This run uses the IHP SG13G2 PDK with a modified .lib file. The gates' delay, capacitance and power values were changed, so the results differ from those of the original IHP SG13G2. The other PDK files (.lef, .gds, wire RC) are unchanged.

--- src/rtl/framed_packet_serializer.sv ---
// rtl/framed_packet_serializer.sv - framed bit-stream serializer: preamble, sync, payload, optional CRC-8
// Bit advance is paced by the downstream bit_next strobe; every output is registered.
module framed_packet_serializer #(
  parameter int          PACKET_SIZE   = 192,
  parameter int          PREAMBLE_BITS = 16,
  parameter int          SYNC_BITS     = 8,
  parameter logic [31:0] SYNC_WORD     = 32'h000000D3,
  parameter bit          CRC_EN        = 1'b1
) (
  input  logic                   clk,
  input  logic                   rstn,
  input  logic [PACKET_SIZE-1:0] pkt_data,
  input  logic                   pkt_valid,
  output logic                   pkt_ready,
  input  logic                   bit_next,
  input  logic                   clear,
  output logic                   bit_out,
  output logic                   bit_active,
  output logic                   frame_done
);

  localparam int MAX_A   = (PREAMBLE_BITS > SYNC_BITS) ? PREAMBLE_BITS : SYNC_BITS;
  localparam int MAX_B   = (PACKET_SIZE > 8) ? PACKET_SIZE : 8;
  localparam int MAX_SEC = (MAX_A > MAX_B) ? MAX_A : MAX_B;
  localparam int CNT_W   = $clog2(MAX_SEC + 1);

  localparam logic [CNT_W-1:0] PRE_LAST  = CNT_W'((PREAMBLE_BITS > 0) ? PREAMBLE_BITS - 1 : 0);
  localparam logic [CNT_W-1:0] SYNC_LAST = CNT_W'(SYNC_BITS - 1);
  localparam logic [CNT_W-1:0] PAY_LAST  = CNT_W'(PACKET_SIZE - 1);
  localparam logic [CNT_W-1:0] CRC_LAST  = CNT_W'(7);

  localparam logic [SYNC_BITS-1:0] SYNC_PAT  = SYNC_WORD[SYNC_BITS-1:0];
  localparam logic                 FIRST_BIT = (PREAMBLE_BITS > 0) ? 1'b1 : SYNC_PAT[SYNC_BITS-1];

  typedef enum logic [2:0] {
    S_IDLE,
    S_PREAMBLE,
    S_SYNC,
    S_PAYLOAD,
    S_CRC
  } state_t;

  state_t                 state_q;
  logic [CNT_W-1:0]       cnt_q;
  logic [PACKET_SIZE-1:0] pay_q;
  logic [SYNC_BITS-1:0]   sync_q;
  logic [7:0]             crc_q;
  logic                   bit_out_q;
  logic                   bit_active_q;
  logic                   pkt_ready_q;
  logic                   frame_done_q;

  logic [PACKET_SIZE-1:0] pay_d;
  logic [SYNC_BITS-1:0]   sync_d;
  logic [7:0]             crc_d;
  logic [CNT_W-1:0]       cnt_d;

  function automatic logic [7:0] crc_step(input logic [7:0] c, input logic b);
    return {c[6:0], 1'b0} ^ (((c[7] ^ b) == 1'b1) ? 8'h07 : 8'h00);
  endfunction

  assign pay_d  = pay_q << 1;
  assign sync_d = sync_q << 1;
  assign crc_d  = crc_step(crc_q, pay_q[PACKET_SIZE-1]);
  assign cnt_d  = cnt_q + CNT_W'(1);

  always_ff @(posedge clk or negedge rstn) begin
    if (!rstn) begin
      state_q      <= S_IDLE;
      cnt_q        <= '0;
      pay_q        <= '0;
      sync_q       <= '0;
      crc_q        <= '0;
      bit_out_q    <= 1'b0;
      bit_active_q <= 1'b0;
      pkt_ready_q  <= 1'b0;
      frame_done_q <= 1'b0;
    end else begin
      frame_done_q <= 1'b0;
      if (clear) begin
        state_q      <= S_IDLE;
        cnt_q        <= '0;
        crc_q        <= '0;
        bit_out_q    <= 1'b0;
        bit_active_q <= 1'b0;
        pkt_ready_q  <= 1'b1;
      end else begin
        case (state_q)
          S_IDLE: begin
            if (pkt_valid && pkt_ready_q) begin
              pay_q        <= pkt_data;
              sync_q       <= SYNC_PAT;
              crc_q        <= '0;
              cnt_q        <= '0;
              pkt_ready_q  <= 1'b0;
              bit_active_q <= 1'b1;
              bit_out_q    <= FIRST_BIT;
              state_q      <= (PREAMBLE_BITS > 0) ? S_PREAMBLE : S_SYNC;
            end else begin
              pkt_ready_q <= 1'b1;
            end
          end
          S_PREAMBLE: begin
            if (bit_next) begin
              if (cnt_q == PRE_LAST) begin
                state_q   <= S_SYNC;
                cnt_q     <= '0;
                bit_out_q <= SYNC_PAT[SYNC_BITS-1];
              end else begin
                cnt_q     <= cnt_d;
                bit_out_q <= ~bit_out_q;
              end
            end
          end
          S_SYNC: begin
            if (bit_next) begin
              sync_q <= sync_d;
              if (cnt_q == SYNC_LAST) begin
                state_q   <= S_PAYLOAD;
                cnt_q     <= '0;
                bit_out_q <= pay_q[PACKET_SIZE-1];
              end else begin
                cnt_q     <= cnt_d;
                bit_out_q <= sync_d[SYNC_BITS-1];
              end
            end
          end
          S_PAYLOAD: begin
            // The CRC absorbs each payload bit as it is consumed, so it is final on the last one.
            if (bit_next) begin
              pay_q <= pay_d;
              crc_q <= crc_d;
              if (cnt_q == PAY_LAST) begin
                cnt_q <= '0;
                if (CRC_EN) begin
                  state_q   <= S_CRC;
                  bit_out_q <= crc_d[7];
                end else begin
                  state_q      <= S_IDLE;
                  bit_out_q    <= 1'b0;
                  bit_active_q <= 1'b0;
                  pkt_ready_q  <= 1'b1;
                  frame_done_q <= 1'b1;
                end
              end else begin
                cnt_q     <= cnt_d;
                bit_out_q <= pay_d[PACKET_SIZE-1];
              end
            end
          end
          S_CRC: begin
            if (bit_next) begin
              crc_q <= crc_q << 1;
              if (cnt_q == CRC_LAST) begin
                state_q      <= S_IDLE;
                cnt_q        <= '0;
                bit_out_q    <= 1'b0;
                bit_active_q <= 1'b0;
                pkt_ready_q  <= 1'b1;
                frame_done_q <= 1'b1;
              end else begin
                cnt_q     <= cnt_d;
                bit_out_q <= crc_q[6];
              end
            end
          end
          default: begin
            state_q      <= S_IDLE;
            cnt_q        <= '0;
            bit_out_q    <= 1'b0;
            bit_active_q <= 1'b0;
            pkt_ready_q  <= 1'b1;
          end
        endcase
      end
    end
  end

  assign pkt_ready  = pkt_ready_q;
  assign bit_out    = bit_out_q;
  assign bit_active = bit_active_q;
  assign frame_done = frame_done_q;

endmodule

--- config.mk ---
export PLATFORM = ihp-sg13g2
export DESIGN_NAME = framed_packet_serializer
export DESIGN_NICKNAME = d
export VERILOG_FILES = /design/src/rtl/framed_packet_serializer.sv
export SDC_FILE = /design/constraint.sdc
export NUM_CORES = 1
export LEC_CHECK = 0
export ABC_AREA = 1
export ABC_CLOCK_PERIOD_IN_PS = 2900
export BUFFER_PORTS_ARGS = -buffer_cell sg13g2_buf_2
export CORE_MARGIN = 20
export CORE_UTILIZATION = 34
export DETAILED_ROUTE_END_ITERATION = 10
export GPL_TIMING_DRIVEN = 1
export LIB_FILES = /design/modified/sg13g2_stdcell_typ_1p20V_25C.lib
export PLACE_DENSITY_LB_ADDON = 0.12
export SLEW_MARGIN = 10
export SYNTH_ARGS = -nofsm -noshare
export SYNTH_HDL_FRONTEND = slang
export SYNTH_SLANG_ARGS = --single-unit
--- constraint.sdc ---
create_clock -name clk -period 2.9 [get_ports clk]
set_input_delay 0.435 -clock clk [delete_from_list [all_inputs] [get_ports clk]]
set_output_delay 0.435 -clock clk [all_outputs]
set_load 0.005 [all_outputs]
--- ihp-sg13g2_excerpts/config.mk ---
# Some lines of ihp-sg13g2/config.mk
# The design's config.mk overrides what is set with ?=.
export DONT_USE_CELLS += \
sg13g2_lgcp_1 \
sg13g2_sighold \
sg13g2_slgcp_1 \
sg13g2_dfrbp_2
export CORE_MARGIN ?= 17.5
export PLACE_DENSITY ?= 0.65
export MIN_ROUTING_LAYER    ?= Metal2
export MAX_ROUTING_LAYER    ?= Metal5
--- ihp-sg13g2_excerpts/tech.lef ---
# Some lines of ihp-sg13g2/lef/sg13g2_tech.lef
LAYER Metal2
  TYPE ROUTING ;
  DIRECTION VERTICAL ;
  PITCH 0.48 ;
  WIDTH 0.20 ;
END Metal2
LAYER Metal3
  TYPE ROUTING ;
  DIRECTION HORIZONTAL ;
  PITCH 0.42 ;
  WIDTH 0.20 ;
END Metal3
LAYER Metal4
  TYPE ROUTING ;
  DIRECTION VERTICAL ;
  PITCH 0.48 ;
  WIDTH 0.20 ;
END Metal4
LAYER Metal5
  TYPE ROUTING ;
  DIRECTION HORIZONTAL ;
  PITCH 0.42 ;
  WIDTH 0.20 ;
END Metal5
# Some lines of ihp-sg13g2/lef/sg13g2_stdcell.lef
SITE CoreSite
  CLASS CORE ;
  SIZE 0.48 BY 3.78 ;
END CoreSite
--- ihp-sg13g2_excerpts/setRC.tcl ---
# Some lines of ihp-sg13g2/setRC.tcl
# kohm/um and pF/um, for estimates until the routed wires are extracted.
set_layer_rc -layer Metal2 -resistance 2.53519E-03 -capacitance 1.69121E-04
set_layer_rc -layer Metal3 -resistance 1.54329E-03 -capacitance 1.82832E-04
set_layer_rc -layer Metal4 -resistance 6.31424E-04 -capacitance 1.66454E-04
set_layer_rc -layer Metal5 -resistance 6.84051E-04 -capacitance 8.57431E-05
set_wire_rc -signal -resistance 2.07259E-03 -capacitance 1.73072E-04
set_wire_rc -clock -resistance 2.48603E-03 -capacitance 1.44812E-04
--- ihp-sg13g2_excerpts/modified/cells.lib ---
/* modified .lib: these are not the original PDK's values */
/* Excerpt of the modified library that the flow read. Cells: for some kinds of gate, the type with
   the most instances after synthesis of run 1. Some cells of the worst setup path after layout of
   run 1 are included. Some of that path's arcs have their delay table, with only the index points
   near the path's slews and loads. Where several tables fit an arc's edges, the slowest sets its
   delay; tables that set no delay on this path are left out. Further tables are examples, with
   their first few index points only. Other cells, attributes and tables are omitted. */
/* /design/modified/sg13g2_stdcell_typ_1p20V_25C.lib (modified) */
library (sg13g2_stdcell_typ_1p20V_25C) {
  delay_model : table_lookup;
  capacitive_load_unit (1,pf);
  leakage_power_unit : "1pW";
  time_unit : "1ns";
  voltage_unit : "1V";
  nom_voltage : 1.2;
  power_lut_template (POWER_7x7ds1) {
    variable_1 : input_transition_time;
    variable_2 : total_output_net_capacitance;
  }
  lu_table_template (TIMING_DELAY_7x7ds1) {
    variable_1 : input_net_transition;
    variable_2 : total_output_net_capacitance;
  }
  power_lut_template (passive_POWER_7x1ds1) {
    variable_1 : input_transition_time;
  }
  cell (sg13g2_a21oi_1) {
    area : 9.072;
    cell_leakage_power : 84.713;
    pin (Y) {
      direction : "output";
      function : "!((A1*A2)+B1)";
      timing () {
        related_pin : "B1";
        timing_sense : negative_unate;
        timing_type : combinational;
        when : "(A1 * !A2)";
        cell_rise (TIMING_DELAY_7x7ds1) {
          index_1 ("0.0186, 0.0966, 0.174");
          index_2 ("0.001, 0.0234");
          values ( \
            "0.0778832, 0.313072", \
            "0.125795, 0.375089", \
            "0.154991, 0.434232" \
          );
        }
      }
      internal_power () {
        related_pin : "B1";
        rise_power (POWER_7x7ds1) {
          index_1 ("0.0186, 0.0966, 0.174");
          index_2 ("0.001, 0.0234");
          values ( \
            "0.00209454, 0.00251245", \
            "0.00203902, 0.00228001", \
            "0.00218285, 0.00220851" \
          );
        }
      }
    }
    pin (A1) {
      direction : "input";
      capacitance : 0.00274267;
    }
    pin (A2) {
      direction : "input";
      capacitance : 0.00277504;
    }
    pin (B1) {
      direction : "input";
      capacitance : 0.00261924;
    }
  }
  cell (sg13g2_and2_1) {
    area : 9.072;
    cell_leakage_power : 116.969;
    pin (X) {
      direction : "output";
      function : "(A*B)";
      timing () {
        related_pin : "A";
        timing_sense : positive_unate;
        timing_type : combinational;
        cell_rise (TIMING_DELAY_7x7ds1) {
          index_1 ("0.0186, 0.0966, 0.174");
          index_2 ("0.001, 0.0234");
          values ( \
            "0.0881757, 0.179659", \
            "0.130988, 0.223766", \
            "0.159083, 0.252959" \
          );
        }
      }
    }
    pin (A) {
      direction : "input";
      capacitance : 0.00254256;
    }
    pin (B) {
      direction : "input";
      capacitance : 0.00253612;
    }
  }
  cell (sg13g2_buf_1) {
    area : 7.2576;
    cell_leakage_power : 113.627;
    pin (X) {
      direction : "output";
      function : "A";
      timing () {
        related_pin : "A";
        timing_sense : positive_unate;
        timing_type : combinational;
        cell_fall (TIMING_DELAY_7x7ds1) {
          index_1 ("0.0186, 0.0966, 0.174");
          index_2 ("0.001, 0.0234, 0.039, 0.0648");
          values ( \
            "0.0584951, 0.119759, 0.158479, 0.222186", \
            "0.0948842, 0.157771, 0.196564, 0.260323", \
            "0.117017, 0.181445, 0.220359, 0.284288" \
          );
        }
      }
    }
    pin (A) {
      direction : "input";
      capacitance : 0.00235393;
    }
  }
  cell (sg13g2_dfrbpq_1) {
    area : 48.9888;
    cell_leakage_power : 398.202;
    pin (Q) {
      direction : "output";
      function : "IQ";
      timing () {
        related_pin : "CLK";
        timing_sense : non_unate;
        timing_type : rising_edge;
        cell_fall (TIMING_DELAY_7x7ds1) {
          index_1 ("0.0186, 0.0966, 0.174");
          index_2 ("0.001, 0.0234");
          values ( \
            "0.168171, 0.227939", \
            "0.209164, 0.26907", \
            "0.236723, 0.296597" \
          );
        }
      }
    }
    pin (CLK) {
      direction : "input";
      capacitance : 0.00360058;
      internal_power () {
        rise_power (passive_POWER_7x1ds1) {
          index_1 ("0.0186, 0.0966, 0.174");
          values ( \
            "0.0118201, 0.0114067, 0.011435" \
          );
        }
      }
    }
    pin (D) {
      direction : "input";
      capacitance : 0.00184551;
    }
    pin (RESET_B) {
      direction : "input";
      capacitance : 0.00661266;
    }
    ff (IQ,IQN) {
      clear : "RESET_B'";
      clocked_on : "CLK";
      next_state : "D";
    }
  }
  cell (sg13g2_inv_1) {
    area : 5.4432;
    cell_leakage_power : 76.2339;
    pin (Y) {
      direction : "output";
      function : "!(A)";
    }
    pin (A) {
      direction : "input";
      capacitance : 0.00312552;
    }
  }
  cell (sg13g2_inv_4) {
    area : 10.8864;
    pin (Y) {
      direction : "output";
      function : "!(A)";
      timing () {
        related_pin : "A";
        timing_sense : negative_unate;
        timing_type : combinational;
        cell_rise (TIMING_DELAY_7x7ds1) {
          index_1 ("0.0186, 0.0966, 0.174");
          index_2 ("0.001, 0.0936, 0.156");
          values ( \
            "0.026736, 0.135055, 0.204506", \
            "0.0497056, 0.202918, 0.275056", \
            "0.0607534, 0.256544, 0.337352" \
          );
        }
      }
    }
    pin (A) {
      direction : "input";
      capacitance : 0.012231;
    }
  }
  cell (sg13g2_nand2_1) {
    area : 7.2576;
    cell_leakage_power : 104.807;
    pin (Y) {
      direction : "output";
      function : "!(A*B)";
    }
    pin (A) {
      direction : "input";
      capacitance : 0.00372285;
    }
    pin (B) {
      direction : "input";
      capacitance : 0.00384177;
    }
  }
  cell (sg13g2_nand2_2) {
    area : 10.8864;
    pin (Y) {
      direction : "output";
      function : "!(A*B)";
      timing () {
        related_pin : "A";
        timing_sense : negative_unate;
        timing_type : combinational;
        cell_fall (TIMING_DELAY_7x7ds1) {
          index_1 ("0.0186, 0.0966");
          index_2 ("0.001, 0.0468");
          values ( \
            "0.0316453, 0.146475", \
            "0.0554772, 0.193669" \
          );
        }
      }
    }
    pin (A) {
      direction : "input";
      capacitance : 0.00721319;
    }
    pin (B) {
      direction : "input";
      capacitance : 0.00736994;
    }
  }
  cell (sg13g2_nor2_1) {
    area : 7.2576;
    cell_leakage_power : 82.0943;
    pin (Y) {
      direction : "output";
      function : "!(A+B)";
    }
    pin (A) {
      direction : "input";
      capacitance : 0.00319271;
    }
    pin (B) {
      direction : "input";
      capacitance : 0.00306501;
    }
  }
  cell (sg13g2_nor2_2) {
    area : 10.8864;
    pin (Y) {
      direction : "output";
      function : "!(A+B)";
      timing () {
        related_pin : "B";
        timing_sense : negative_unate;
        timing_type : combinational;
        cell_rise (TIMING_DELAY_7x7ds1) {
          index_1 ("0.0186, 0.0966, 0.174");
          index_2 ("0.001, 0.0234, 0.039");
          values ( \
            "0.0444171, 0.142024, 0.207314", \
            "0.0737664, 0.190536, 0.257293", \
            "0.0888688, 0.231107, 0.303768" \
          );
        }
      }
    }
    pin (A) {
      direction : "input";
      capacitance : 0.00609349;
    }
    pin (B) {
      direction : "input";
      capacitance : 0.00588454;
    }
  }
  cell (sg13g2_o21ai_1) {
    area : 9.072;
    cell_leakage_power : 136.771;
    pin (Y) {
      direction : "output";
      function : "!((A1+A2)*B1)";
      timing () {
        related_pin : "A2";
        timing_sense : negative_unate;
        timing_type : combinational;
        cell_rise (TIMING_DELAY_7x7ds1) {
          index_1 ("0.0966, 0.174, 0.3294");
          index_2 ("0.001, 0.0234");
          values ( \
            "0.154699, 0.443506", \
            "0.191034, 0.504759", \
            "0.243454, 0.618626" \
          );
        }
      }
      internal_power () {
        related_pin : "B1";
        rise_power (POWER_7x7ds1) {
          index_1 ("0.0186, 0.0966");
          index_2 ("0.001, 0.0234");
          values ( \
            "0.00119104, 0.00155222", \
            "0.00108318, 0.00138622" \
          );
        }
      }
    }
    pin (A1) {
      direction : "input";
      capacitance : 0.00350641;
    }
    pin (A2) {
      direction : "input";
      capacitance : 0.00347422;
    }
    pin (B1) {
      direction : "input";
      capacitance : 0.00333802;
    }
  }
  cell (sg13g2_xnor2_1) {
    area : 14.5152;
    cell_leakage_power : 216.191;
    pin (Y) {
      direction : "output";
      function : "!(A^B)";
      timing () {
        related_pin : "A";
        timing_sense : non_unate;
        timing_type : combinational;
        cell_rise (TIMING_DELAY_7x7ds1) {
          index_1 ("0.0186, 0.0966, 0.174");
          index_2 ("0.001, 0.0234, 0.039");
          values ( \
            "0.0723468, 0.247932, 0.367542", \
            "0.108977, 0.290715, 0.410809", \
            "0.131733, 0.327668, 0.448799" \
          );
        }
      }
    }
    pin (A) {
      direction : "input";
      capacitance : 0.00579044;
    }
    pin (B) {
      direction : "input";
      capacitance : 0.00524096;
    }
  }
}
The following results are with the modified .lib, not the original.
Word-level counts from Yosys, hierarchy flattened
Cells that the tools add are included.

word-level totals
  input port bits = 197
  flip-flop bits (word level) = 222
  word-level logic and storage cells = 105
  output and inout bits = 4

operators by class
  add/sub/neg operators = 1
  equality and inequality tests = 21
  bitwise operators = 4
  muxes and demuxes = 55
  reductions and logical operators = 15

operators by type and width
  kind                                                             count
  192-bit 2-to-1 mux                                               2
  192-bit case mux with 2 select lines                             1
  8-bit 2-to-1 mux                                                 11
  3-bit 2-to-1 mux                                                 11
  8-bit case mux with 4 select lines                               1
  3-bit != test, second input constant                             9
  8-bit case mux with 3 select lines                               1
  1-bit 2-to-1 mux                                                 21
  4-bit AND reduction                                              5
  3-bit case mux with 5 select lines                               1
  7-bit 2-to-1 mux                                                 2
  7-bit case mux with 2 select lines                               1
  9-bit AND reduction                                              1
  8-bit by 1-bit adder with 8-bit output, second input constant    1
  8-bit by 3-bit == test with 1-bit output, second input constant  1
  8-bit by 4-bit == test with 1-bit output, second input constant  1
  8-bit == test, second input constant                             1
  8-bit by 3-bit bitwise XOR with 8-bit output                     1
  3-bit by 2-bit == test with 1-bit output, second input constant  2
  2-bit != test, second input constant                             3
  1-bit case mux with 3 select lines                               2
  1-bit case mux with 5 select lines                               1
  5-bit AND reduction                                              1
  2-bit nonzero test                                               2
  other kinds (12)                                                 13

Depth between registers and ports, before layout
Gate-level depths: netlist of run 1.

  depth after elaboration = 7
  gate-level depth with buffers = 12
  depth with buffers taken out = 11

Least setup slack after synthesis of run 1
OpenSTA, ideal clock, no wires.

  kind = input -> register
  start = input clear
  end = register sync_q[3]
  slack = 1.199 ns
  stages on the path = 10
  required time = 2.740 ns
  arrival = 1.541 ns
  path buffers = 1
  library setup time = 0.160 ns
  cells stage by stage = buf_8 -> inv_2 -> nand3_1 -> a21oi_1 -> nand2_2 -> inv_1 -> nand2_2 -> inv_4 -> nand2_1 -> o21ai_1

between the ends
  word-level cells in the longest chain between the ends = 2

ends and longest elaborated chain
  what                                  line  RTL
  start: declaration                    16    input logic clear,
  1-bit inverter (no source line)       -
  4-bit AND reduction (no source line)  -
  end signal: assignment                117   sync_q <= sync_d;
  end: declaration                      46    logic [SYNC_BITS-1:0] sync_q;

Every way passes these cells.
A chain may end at the register's enable or synchronous reset.

Worst setup path after layout of run 1
  start = register state_q[2]
  end = register pay_q[110]

between the ends
  word-level cells in the longest chain between the ends = 3
  elaborated cells on any way between the ends = 7
  those cells by class = 3 x eq/ne; 1 x mux; 3 x reduce/logical

ends and longest elaborated chain
  what                                                                         line  RTL
  start: declaration                                                           43    state_t state_q;
  start signal: assignment                                                     98    state_q <= (PREAMBLE_BITS > 0) ? S_PREAMBLE : S_SYNC;
  3-bit by 2-bit == test with 1-bit output or 3-bit zero test (tied branches)  88    case (state_q)
  2-bit != test (no source line) or 2-bit nonzero test (tied branches)         -
  4-bit AND reduction (no source line)                                         -
  end signal: assignment                                                       91    pay_q <= pkt_data;
  end signal: assignment                                                       131   pay_q <= pay_d;
  end: declaration                                                             45    logic [PACKET_SIZE-1:0] pay_q;

Parallel ways exist; a longest one is shown, timed or not.

The excerpt's cells in the synthesized netlist of run 1
instances and area
  cell              count  total area (µm²)
  nand2_1           250    1,814.4
  inv_1             229    1,246.5
  dfrbpq_1          222    10,875.5
  o21ai_1           207    1,877.9
  nor2_1            206    1,495.1
  a21oi_1           202    1,832.5
  buf_1             39     283.0
  xnor2_1           4      58.1
  inv_4             4      43.5
  nand2_2           4      43.5
  nor2_2            4      43.5
  and2_1            1      9.1
  other types (14)  94     997.8
  total             1,466  20,620.5

Cell delays on the worst setup path of the routed design of run 1
Loads are pin plus wire capacitance. Wire resistance can move a delay away from a plain table lookup.

launch
  kind = register -> register
  launch clock arrival = 0.3475 ns

arcs
  cell      pins    edge in and out  input wire delay (ns)  input transition (ns)  fanout  load (pF)  cell delay (ns)
  dfrbpq_1  CLK->Q  rise->fall       0.0000                 0.0322                 3       0.0228     0.2333
  inv_4     A->Y    fall->rise       0.0004                 0.0838                 4       0.0252     0.0838
  nand2_2   A->Y    rise->fall       0.0004                 0.0680                 2       0.0109     0.0746
  nor2_2    B->Y    fall->rise       0.0001                 0.0652                 5       0.0346     0.2181
  inv_4     A->Y    rise->fall       0.0004                 0.2254                 4       0.0155     0.1005
  buf_1     A->X    fall->fall       0.0001                 0.0740                 8       0.0416     0.1912
  buf_1     A->X    fall->fall       0.0011                 0.1483                 8       0.0359     0.2044
  buf_1     A->X    fall->fall       0.0005                 0.1300                 6       0.0250     0.1717
  buf_1     A->X    fall->fall       0.0003                 0.0936                 5       0.0186     0.1428
  buf_1     A->X    fall->fall       0.0001                 0.0741                 8       0.0328     0.1699
  o21ai_1   A2->Y   fall->rise       0.0003                 0.1190                 1       0.0036     0.1992
  nor2_1    A->Y    rise->fall       0.0000                 0.1521                 1       0.0033     0.1015
  a21oi_1   B1->Y   fall->rise       0.0000                 0.0646                 1       0.0054     0.1540

end of the path
  arrival = 2.3964 ns
  required time = 3.0862 ns
  slack = 0.6898 ns

The following results are with the modified .lib, not the original.
==> results of run 1 <==
metrics by stage:
stage	worst slack, ps	power (mW)	std cells
6_report	690	11.1	1793
2_1_floorplan	1200	8.21	1466
5_1_grt	402	11.8	1793
3_5_place_dp	680	8.94	1759
3_3_place_gp	685	8.90	1759
4_1_cts	664	11.2	1793
cell usage after synthesis, drive strengths merged:
library cell and count:
buf 88, o21ai 207, nand3 24, a21oi 202, nand2 254, nor2 210
dfrbpq 222, nand2b 3, a21o 1, nor2b 2, nand3b 2, xnor2 4
a22oi 4, and2 1, nand4 3, nor3 2, inv 237
kinds of logic (layout without fill, tap and decap cells):
kind of cell	Yosys count	in the layout
AO/OA/AOI/OAI	414	414
XOR/XNOR	4	4
buffers and inverters	325	652
flip-flops	222	222
AND/OR/NAND/NOR	501	501
sequential cells by signal, summed over array words and instances (netlist names):
signal and flops:
crc_q 8, frame_done 1, pkt_ready 1, pay_q 192
cnt_q 8, bit_out 1, bit_active 1, sync_q 7
state_q 3
power by group through the flow:
stage / sequential, mW / clock [mW] / combinational (mW)
after global routing: 6.58 / 2.40 / 2.77
after CTS: 6.51 / 2.30 / 2.41
after global placement: 6.53 / 0 / 2.37
final: 6.50 / 2.25 / 2.36
after detailed placement: 6.55 / 0 / 2.39
after floorplan: 6.50 / 0 / 1.71
worst max-delay path: stages, from the launching register on:
cell and delay, ps:
dfrbpq_1 230, inv_4 80, nand2_2 70, nor2_2 220
inv_4 100, buf_1 190, buf_1 200, buf_1 170
buf_1 140, buf_1 170, o21ai_1 200, nor2_1 100
a21oi_1 150
worst max-delay path by stage:
| stage | from | depth (start not counted) | end |
|---|---|---|---|
| finish | state_q[2] | 12 | pay_q[110] |
| global route | state_q[2] | 13 | pay_q[164] |
| CTS | state_q[2] | 13 | pay_q[164] |
| detailed placement | state_q[2] | 13 | pay_q[164] |
| global placement | clear | 9 | crc_q[2] |
| floorplan | clear | 10 | sync_q[3] |
layer usage:
layer / track usage [%] / share of wire (%)
Metal5: 0 / 0
Metal4: 0 / 0.67
Metal3: 11.7 / 48
Metal2: 14.8 / 51
area by class of cell:
class                           count  area [um^2]  area share, %
Sequential cell                   222        10900           44.5
Clock buffer                       34         1410           5.78
Inverter                          237         1320           5.40
Timing Repair Buffer              381         3230           13.2
Multi-Input combinational cell    919         7580           31.0
==> impl_metrics.json, run 1 <==
{
  "outcome": "complete, no violations",
  "grt_antenna_before_repair": 0,
  "hold_viol_final": 0,
  "start_util_pct": 34.7,
  "synth_warnings": 1,
  "cts_resized": 0,
  "intPower_mw": 8.29,
  "yosysTopAreaCell": "dfrbpq_1",
  "synth_fp_nets": 1663,
  "metal2_length_um": 20900,
  "wl_metal4_um": 274,
  "tns_ps": 0,
  "path_max_fanout": 8,
  "place_congestion": 0.533,
  "r2r-start": "state_q[2]",
  "reg2reg_depth": 12,
  "synthDistinctLibCells": 26,
  "worstMarginPinSlew_ps": 391,
  "coreArea_mm2": 0.0595,
  "grt_max_degree": 9,
  "syn-instance-count": 1466,
  "whs_endpoint": "cnt_q[7]",
  "rows": 64,
  "die_area_mm2": 0.0820,
  "htreeDepth": 2,
  "hold_path_class": "flop to flop",
  "worstReg2RegEnd": "pay_q[110]",
  "portBuffers": 200,
  "drt_pass1_iterations": 4,
  "yosysTopAreaCellShare_pct": 52.7,
  "syn-mean-instance-area_um2": 14.1,
  "grtUsageTotal_pct": 6.55,
  "rsz0062_at_grt": "false",
  "fanout_violations": 0,
  "yosysSeqAreaShare_pct": 52.7,
  "fmax_ghz": 0.452,
  "die_y_um": 286,
  "hold_slack_ps": 348,
  "cts-root-buf": "buf_8",
  "synth-simple-area-share_pct": 18.2,
  "p_clk_share_pct": 20.3,
  "nFillCells": 3827,
  "min_period_ps": 2210,
  "fin_nets": 1991,
  "clk_latency_ps": 350,
  "metal3_length_um": 19800,
  "drcViolationCount": 0,
  "diodes": 0,
  "synth_comb_area_leader": "compound AO/OA/AOI/OAI gates",
  "synthXorXnorAreaFrac_pct": 0.282,
  "via_count": 9655,
  "cellPowerDensity_mw_per_mm2": 455,
  "p_comb_share_pct": 21.3,
  "grt_overflow": 0,
  "critical_path_class": "flop to flop",
  "slew_viol_final": 0,
  "utilization_pct": 41.1,
  "drv_cap": 0,
  "viasPerCell": 5.38,
  "crit_arrival_ps": 2400,
  "postCtsSetupBuffers": 0,
  "synth_compound_area_share_pct": 18.3,
  "stdcell_area_mm2": 0.0244,
  "nWellTaps": 0,
  "endpoint_kind": "flop",
  "drt-total-wl_um": 40900,
  "pwr-share-seq_pct": 58.5,
  "finalCritPeriodShare_pct": 76.2,
  "setup_viol": 0,
  "swShare_pct": 25.4,
  "clock_sink_count": 222,
  "hold_start": "cnt_q[7]",
  "clk_pin_slew_ps": 30,
  "cp.required_ps": 3090,
  "wl_per_cell_um": 22.8,
  "regToRegSetupSlack_ps": 690,
  "syn-cell-area_mm2": 0.0206,
  "dpl_cell_area_mm2": 0.0230,
  "synth_mux_area_share_pct": 0,
  "cts_tree": "built",
  "grt_pass1_vias": 10464,
  "vdd_drop_max_uv": 5790,
  "ys_ff_latch": 222,
  "slew_headroom_pct": 84.4,
  "ioPinCount": 201,
  "min_path_cells": 2,
  "hpwl_um": 33200,
  "synth_area_leaders": "dfrbpq_1 (53%), o21ai_1 (9.1%), a21oi_1 (8.9%)",
  "mostFrequentLayoutCells": "nand2_1 (250), inv_1 (229), dfrbpq_1 (222), o21ai_1 (207), nor2_1 (206)",
  "grt_pass1_wl_um": 64700,
  "skew_ps": 7.20,
  "drt_iter0_drc": 266,
  "cts-buffers-inserted": 33,
  "switchingPower_mw": 2.82,
  "clk_path_buf_depth": 3,
  "hold_buffers": 0,
  "worstSetupStartpointType": "flop",
  "p_leak_nw": 3040,
  "die_x_um": 286,
  "ant_nets": 0,
  "area_growth_pct": 18.4,
  "drive_gt1_share_pct": 14.6,
  "final_common_cell": "nand2_1"
}
No activity file was read; power rests on OpenSTA's default activity.
==> run 2: changes to the inputs <==
Settings changed: ABC_CLOCK_PERIOD_IN_PS 2900 to 1800.
Clock period 2.9 ns to 1.8 ns, I/O delays scaled along.
The following results are with the modified .lib, not the original.
==> run 2 against run 1 <==
Register-to-register slack worse by 640 ps; utilization is 2.4 points higher; total power is 66% higher; cell area is 5.9% higher; fmax is 26% higher; routed wire length is 2.7% higher; critical path type unchanged; largest cell class unchanged; largest power group unchanged.
==> impl_metrics.json, run 2 (synthesis gave the netlist of run 1 again) <==
{
  "outcome": "complete, no violations",
  "slew_headroom_pct": 86.6,
  "fmax_ghz": 0.572,
  "clock_sink_count": 222,
  "via_count": 9970,
  "finalCritPeriodShare_pct": 97.2,
  "largest_reg_flops": 192,
  "worstMarginPinSlew_ps": 335,
  "clk_pin_slew_ps": 30,
  "dp_slack_ps": -649,
  "cpMostUsedCell": "buf_16",
  "coreArea_mm2": 0.0595,
  "grt_max_degree": 9,
  "dpl_cell_area_mm2": 0.0238,
  "crit_slowest_cell": "dfrbpq_2",
  "die_y_um": 286,
  "slew_viol_final": 0,
  "switchingPower_mw": 4.69,
  "drt_iter0_drc": 344,
  "tns_ps": 0,
  "stdcell_area_mm2": 0.0259,
  "die_x_um": 286,
  "mostFrequentLayoutCells": "buf_2 (268), nand2_1 (243), inv_1 (229), dfrbpq_1 (219), o21ai_1 (207)",
  "reg2reg_depth": 13,
  "p_leak_nw": 2930,
  "place_congestion": 0.537,
  "rows": 64,
  "cts-root-buf": "buf_8",
  "fin_nets": 2065,
  "path_max_fanout": 8,
  "worstReg2RegEnd": "pay_q[170]",
  "clk_latency_ps": 350,
  "area_growth_pct": 25.4,
  "hold_viol_final": 0,
  "skew_ps": 6.73,
  "whs_endpoint": "pay_q[0]",
  "min_period_ps": 1750,
  "top_register": "pay_q",
  "viasPerCell": 5.34,
  "setup_ws_ps": 50.9,
  "final_common_cell": "buf_2",
  "grtUsageTotal_pct": 6.75,
  "startpoint": "state_q[2]",
  "regToRegSetupSlack_ps": 50,
  "grt_overflow": 0,
  "swShare_pct": 25.4,
  "r2r-start": "state_q[2]",
  "nWellTaps": 0,
  "cellPowerDensity_mw_per_mm2": 712,
  "fanout_violations": 0,
  "htreeDepth": 2,
  "vdd_drop_max_uv": 8070,
  "utilization_pct": 43.5,
  "worstSetupStartpointType": "flop",
  "ant_nets": 0,
  "wl_per_cell_um": 22.5,
  "hold_start": "pkt_data[0]",
  "drv_cap": 0,
  "cp.required_ps": 1990,
  "cts-buffers-inserted": 33,
  "drcViolationCount": 0,
  "clk_path_buf_depth": 3,
  "nFillCells": 3789,
  "critical_path_class": "flop to flop",
  "p_comb_share_pct": 23.6,
  "intPower_mw": 13.7,
  "hpwl_um": 33800,
  "max_stage_delay_ps": 210,
  "cts_tree": "built",
  "ioPinCount": 201,
  "die_area_mm2": 0.0820,
  "p_clk_share_pct": 19.5,
  "portBuffers": 200,
  "grt_pass1_wl_um": 66500,
  "reg_top3": "pay_q (192), cnt_q (8), crc_q (8)",
  "grt_antenna_before_repair": 0,
  "rsz0062_at_grt": "true",
  "hold_path_class": "primary input to flop",
  "start_util_pct": 34.7,
  "grt_pass1_vias": 10789,
  "drt_pass1_iterations": 5,
  "path_cells": "inv_4 -> nand2_2 -> nor2_2 -> inv_4 -> buf_8 -> buf_16 -> buf_8 -> buf_16 -> buf_16 -> buf_4 -> o21ai_1 -> nor2_1 -> a21oi_1",
  "diodes": 0,
  "pwr-share-seq_pct": 56.9,
  "endpoint_kind": "flop",
  "crit_arrival_ps": 1940,
  "drive_gt1_share_pct": 22.5,
  "setup_viol": 0,
  "drt-total-wl_um": 42000,
  "min_path_cells": 3
}
-- run 2: changes by cell type in the layout (fill, tap and decap cells not counted), sizes merged --
cell	delta
buf	+74
-- run 2: repair_timing --
item	CTS	global route
pin swaps	5	68
gates resized for setup	31	98
setup buffers	6	5
hold buffers	0	0
endpoints found under the setup margin	203	154
-- run 2: worst max-delay path: cells and delay by family (launching register included) --
kind / cells / cell delay [ps]
buffers and inverters: 8 / 700
and+or+nand+nor: 3 / 340
DFF: 1 / 210
AOI/OAI and AO/OA: 2 / 340
-- run 2: area by class of cell --
class                   instances  area (um^2)  share of cell area, %
flip-flops and latches        222        10900                   42.1
multi-input cells             919         7770                   30.1
repair buffers                455         4480                   17.3
clock buffers                  34         1410                   5.46
inverters                     237         1320                   5.10
-- run 2: worst max-delay path by stage --
stage,slack [ps],to
after global placement,-110,pay_q[147]
final,50,pay_q[170]
after CTS,10,pay_q[170]
after detailed placement,-650,pay_q[180]
after floorplan,260,sync_q[3]
after global routing,-90,pay_q[191]
-- run 2: per-layer routing --
layer | track usage, % | wire length (um) | vias up
Metal1 | - | - | 5597
Metal5 | 0 | 14 | -
Metal2 | 15.2 | 21400 | 4302
Metal3 | 12.0 | 20200 | 69
Metal4 | 0 | 340 | 2
-- run 2: per-stage QoR --
step	total power [mW]	hold WS, ps	std cells
after CTS	18.4	175	1862
after global placement	14.6	341	1816
after global routing	19.5	196	1867
final	18.4	200	1867
after detailed placement	14.6	338	1822
after floorplan	13.2	316	1466
-- run 2: power groups by stage --
stage	Clock, mW	Sequential, mW	Combinational [mW]
after CTS	3.68	10.5	4.19
after global placement	0	10.5	4.05
after floorplan	0	10.5	2.76
after global routing	3.84	10.6	5.05
final	3.60	10.5	4.34
after detailed placement	0	10.5	4.10
==> run 3: changes to the inputs <==
Settings changed: CTS_BUF_LIST set to sg13g2_buf_2 sg13g2_buf_4 sg13g2_buf_8.
The following results are with the modified .lib, not the original.
==> run 3 against run 2 <==
Fmax rose by 0.92%; sequential share of layout area grew 0.62 points; global-route usage about the same; sequential power barely moved; count of clock-buffer cells in the layout is the same; hold slack improved by 36 ps; utilization fell by 0.64 points; total power down 5.2%; worst setup slack improved by 16 ps; first-iteration DRC count up 0.58%.
==> impl_metrics.json, run 3 (synthesis gave the netlist of run 1 again) <==
{
  "fin_nets": 2064,
  "hold_viol_final": 0,
  "grt_max_degree": 9,
  "wl_per_cell_um": 22.7,
  "place_congestion": 0.537,
  "drv_cap": 0,
  "reg_top3": "pay_q (192), cnt_q (8), crc_q (8)",
  "drt_pass1_iterations": 4,
  "nWellTaps": 0,
  "diodes": 0,
  "min_period_ps": 1730,
  "utilization_pct": 42.9,
  "drt_iter0_drc": 346,
  "clk_pin_slew_ps": 40,
  "outcome": "complete, no violations",
  "drt-total-wl_um": 42400,
  "hold_path_class": "primary input to flop",
  "vdd_drop_max_uv": 8010,
  "finalPower_mw": 17.5,
  "fanout_violations": 0,
  "rsz0062_at_grt": "true",
  "clk_path_buf_depth": 3,
  "area_growth_pct": 23.6,
  "nFillCells": 3822,
  "start_util_pct": 34.7,
  "clk_latency_ps": 320,
  "cp.required_ps": 1940,
  "grt_pass1_vias": 10787,
  "hpwl_um": 33800,
  "finalCritPeriodShare_pct": 96.3,
  "rows": 64,
  "crit_arrival_ps": 1870,
  "via_count": 9983,
  "coreArea_mm2": 0.0595,
  "setup_ws_ps": 66.9,
  "top_register": "pay_q",
  "critical_path_class": "flop to flop",
  "dp.cells": 1822,
  "worstSetupStartpointType": "flop",
  "final_common_cell": "buf_2",
  "htreeDepth": 2,
  "slew_headroom_pct": 86.3,
  "p_leak_nw": 2950,
  "endpoint_kind": "flop",
  "dp_slack_ps": -649,
  "path_max_fanout": 5,
  "final_cells": 1866,
  "worstMarginPinSlew_ps": 344,
  "hold_buffers": 0,
  "cts-root-buf": "buf_8",
  "fmax_ghz": 0.577,
  "slew_viol_final": 0,
  "grtUsageTotal_pct": 6.76,
  "hold_slack_ps": 236,
  "die_area_mm2": 0.0820,
  "skew_ps": 11.1,
  "viasPerCell": 5.35,
  "die_x_um": 286,
  "grt_overflow": 0,
  "mostFrequentLayoutCells": "buf_2 (269), nand2_1 (239), inv_1 (228), dfrbpq_1 (220), o21ai_1 (207)",
  "clock_sink_count": 222,
  "setup_viol": 0,
  "cts_tree": "built",
  "drcViolationCount": 0,
  "grt_antenna_before_repair": 0,
  "grt_pass1_wl_um": 66600,
  "cellPowerDensity_mw_per_mm2": 685,
  "portBuffers": 200,
  "largest_reg_flops": 192,
  "cts-buffers-inserted": 33,
  "ant_nets": 0,
  "ioPinCount": 201,
  "drive_gt1_share_pct": 24.0,
  "die_y_um": 286
}
[run 3: cell types whose count changed in the layout (fill, tap and decap cells not counted), sizes merged]
cell	previous run	this run
buf	489	488
[run 3: area by class of cell]
cell class | count | area [um^2] | share of cell area [%]
Sequential cell | 222 | 10900 | 42.7
Multi-Input combinational cell | 919 | 7860 | 30.8
Timing Repair Buffer | 454 | 4620 | 18.1
Inverter | 237 | 1320 | 5.18
Clock buffer | 34 | 802 | 3.15
[run 3: worst paths after layout]
path | cells past startpoint | slack, ps | end | startpoint
min in group asynchronous | 2 | 460 | pay_q[175] | rstn
max in group asynchronous | 3 | 840 | pay_q[77] | rstn
setup reg to reg | 12 | 70 | crc_q[2] | state_q[2]
setup / recovery | 12 | 70 | crc_q[2] | state_q[2]
hold / removal | 3 | 240 | pay_q[0] | pkt_data[0]
hold reg to reg | 2 | 350 | cnt_q[7] | cnt_q[7]
[run 3: power by group]
part	switching, mW	internal, mW	total, mW
logic	2.85	1.65	4.50
clock network	1.37	1.14	2.51
registers	0.348	10.1	10.5
[run 3: repair_timing]
| action | 4_1_cts | 5_1_grt |
|---|---|---|
| setup buffers | 4 | 6 |
| setup endpoints to repair | 203 | 184 |
| resized for setup | 34 | 135 |
| pin swaps | 9 | 91 |
[run 3: stage by stage]
stage	setup TNS (ps)	cell area, um^2
3_3_place_gp	-5810	23700
4_1_cts	0	24800
2_1_floorplan	0	20600
6_report	0	25500
3_5_place_dp	-33650	23800
5_1_grt	-786	25500
[run 3: critical path, stage by stage, from the launching register on]
cell      delay, ps
dfrbpq_2        210
inv_4            60
nand2_2          70
nor2_2          170
inv_4            90
buf_8           110
buf_16           90
buf_8            80
nor2_2          120
nand2b_1        160
o21ai_1         130
nand3_1         140
o21ai_1         130
[run 3: routing by layer]
| metal | track usage (%) | wire (um) | up-vias |
|---|---|---|---|
| Metal1 | - | - | 5603 |
| Metal2 | 15.2 | 21600 | 4322 |
| Metal3 | 12.1 | 20300 | 58 |
| Metal4 | 0 | 407 | 0 |
| Metal5 | 0 | 0 | - |
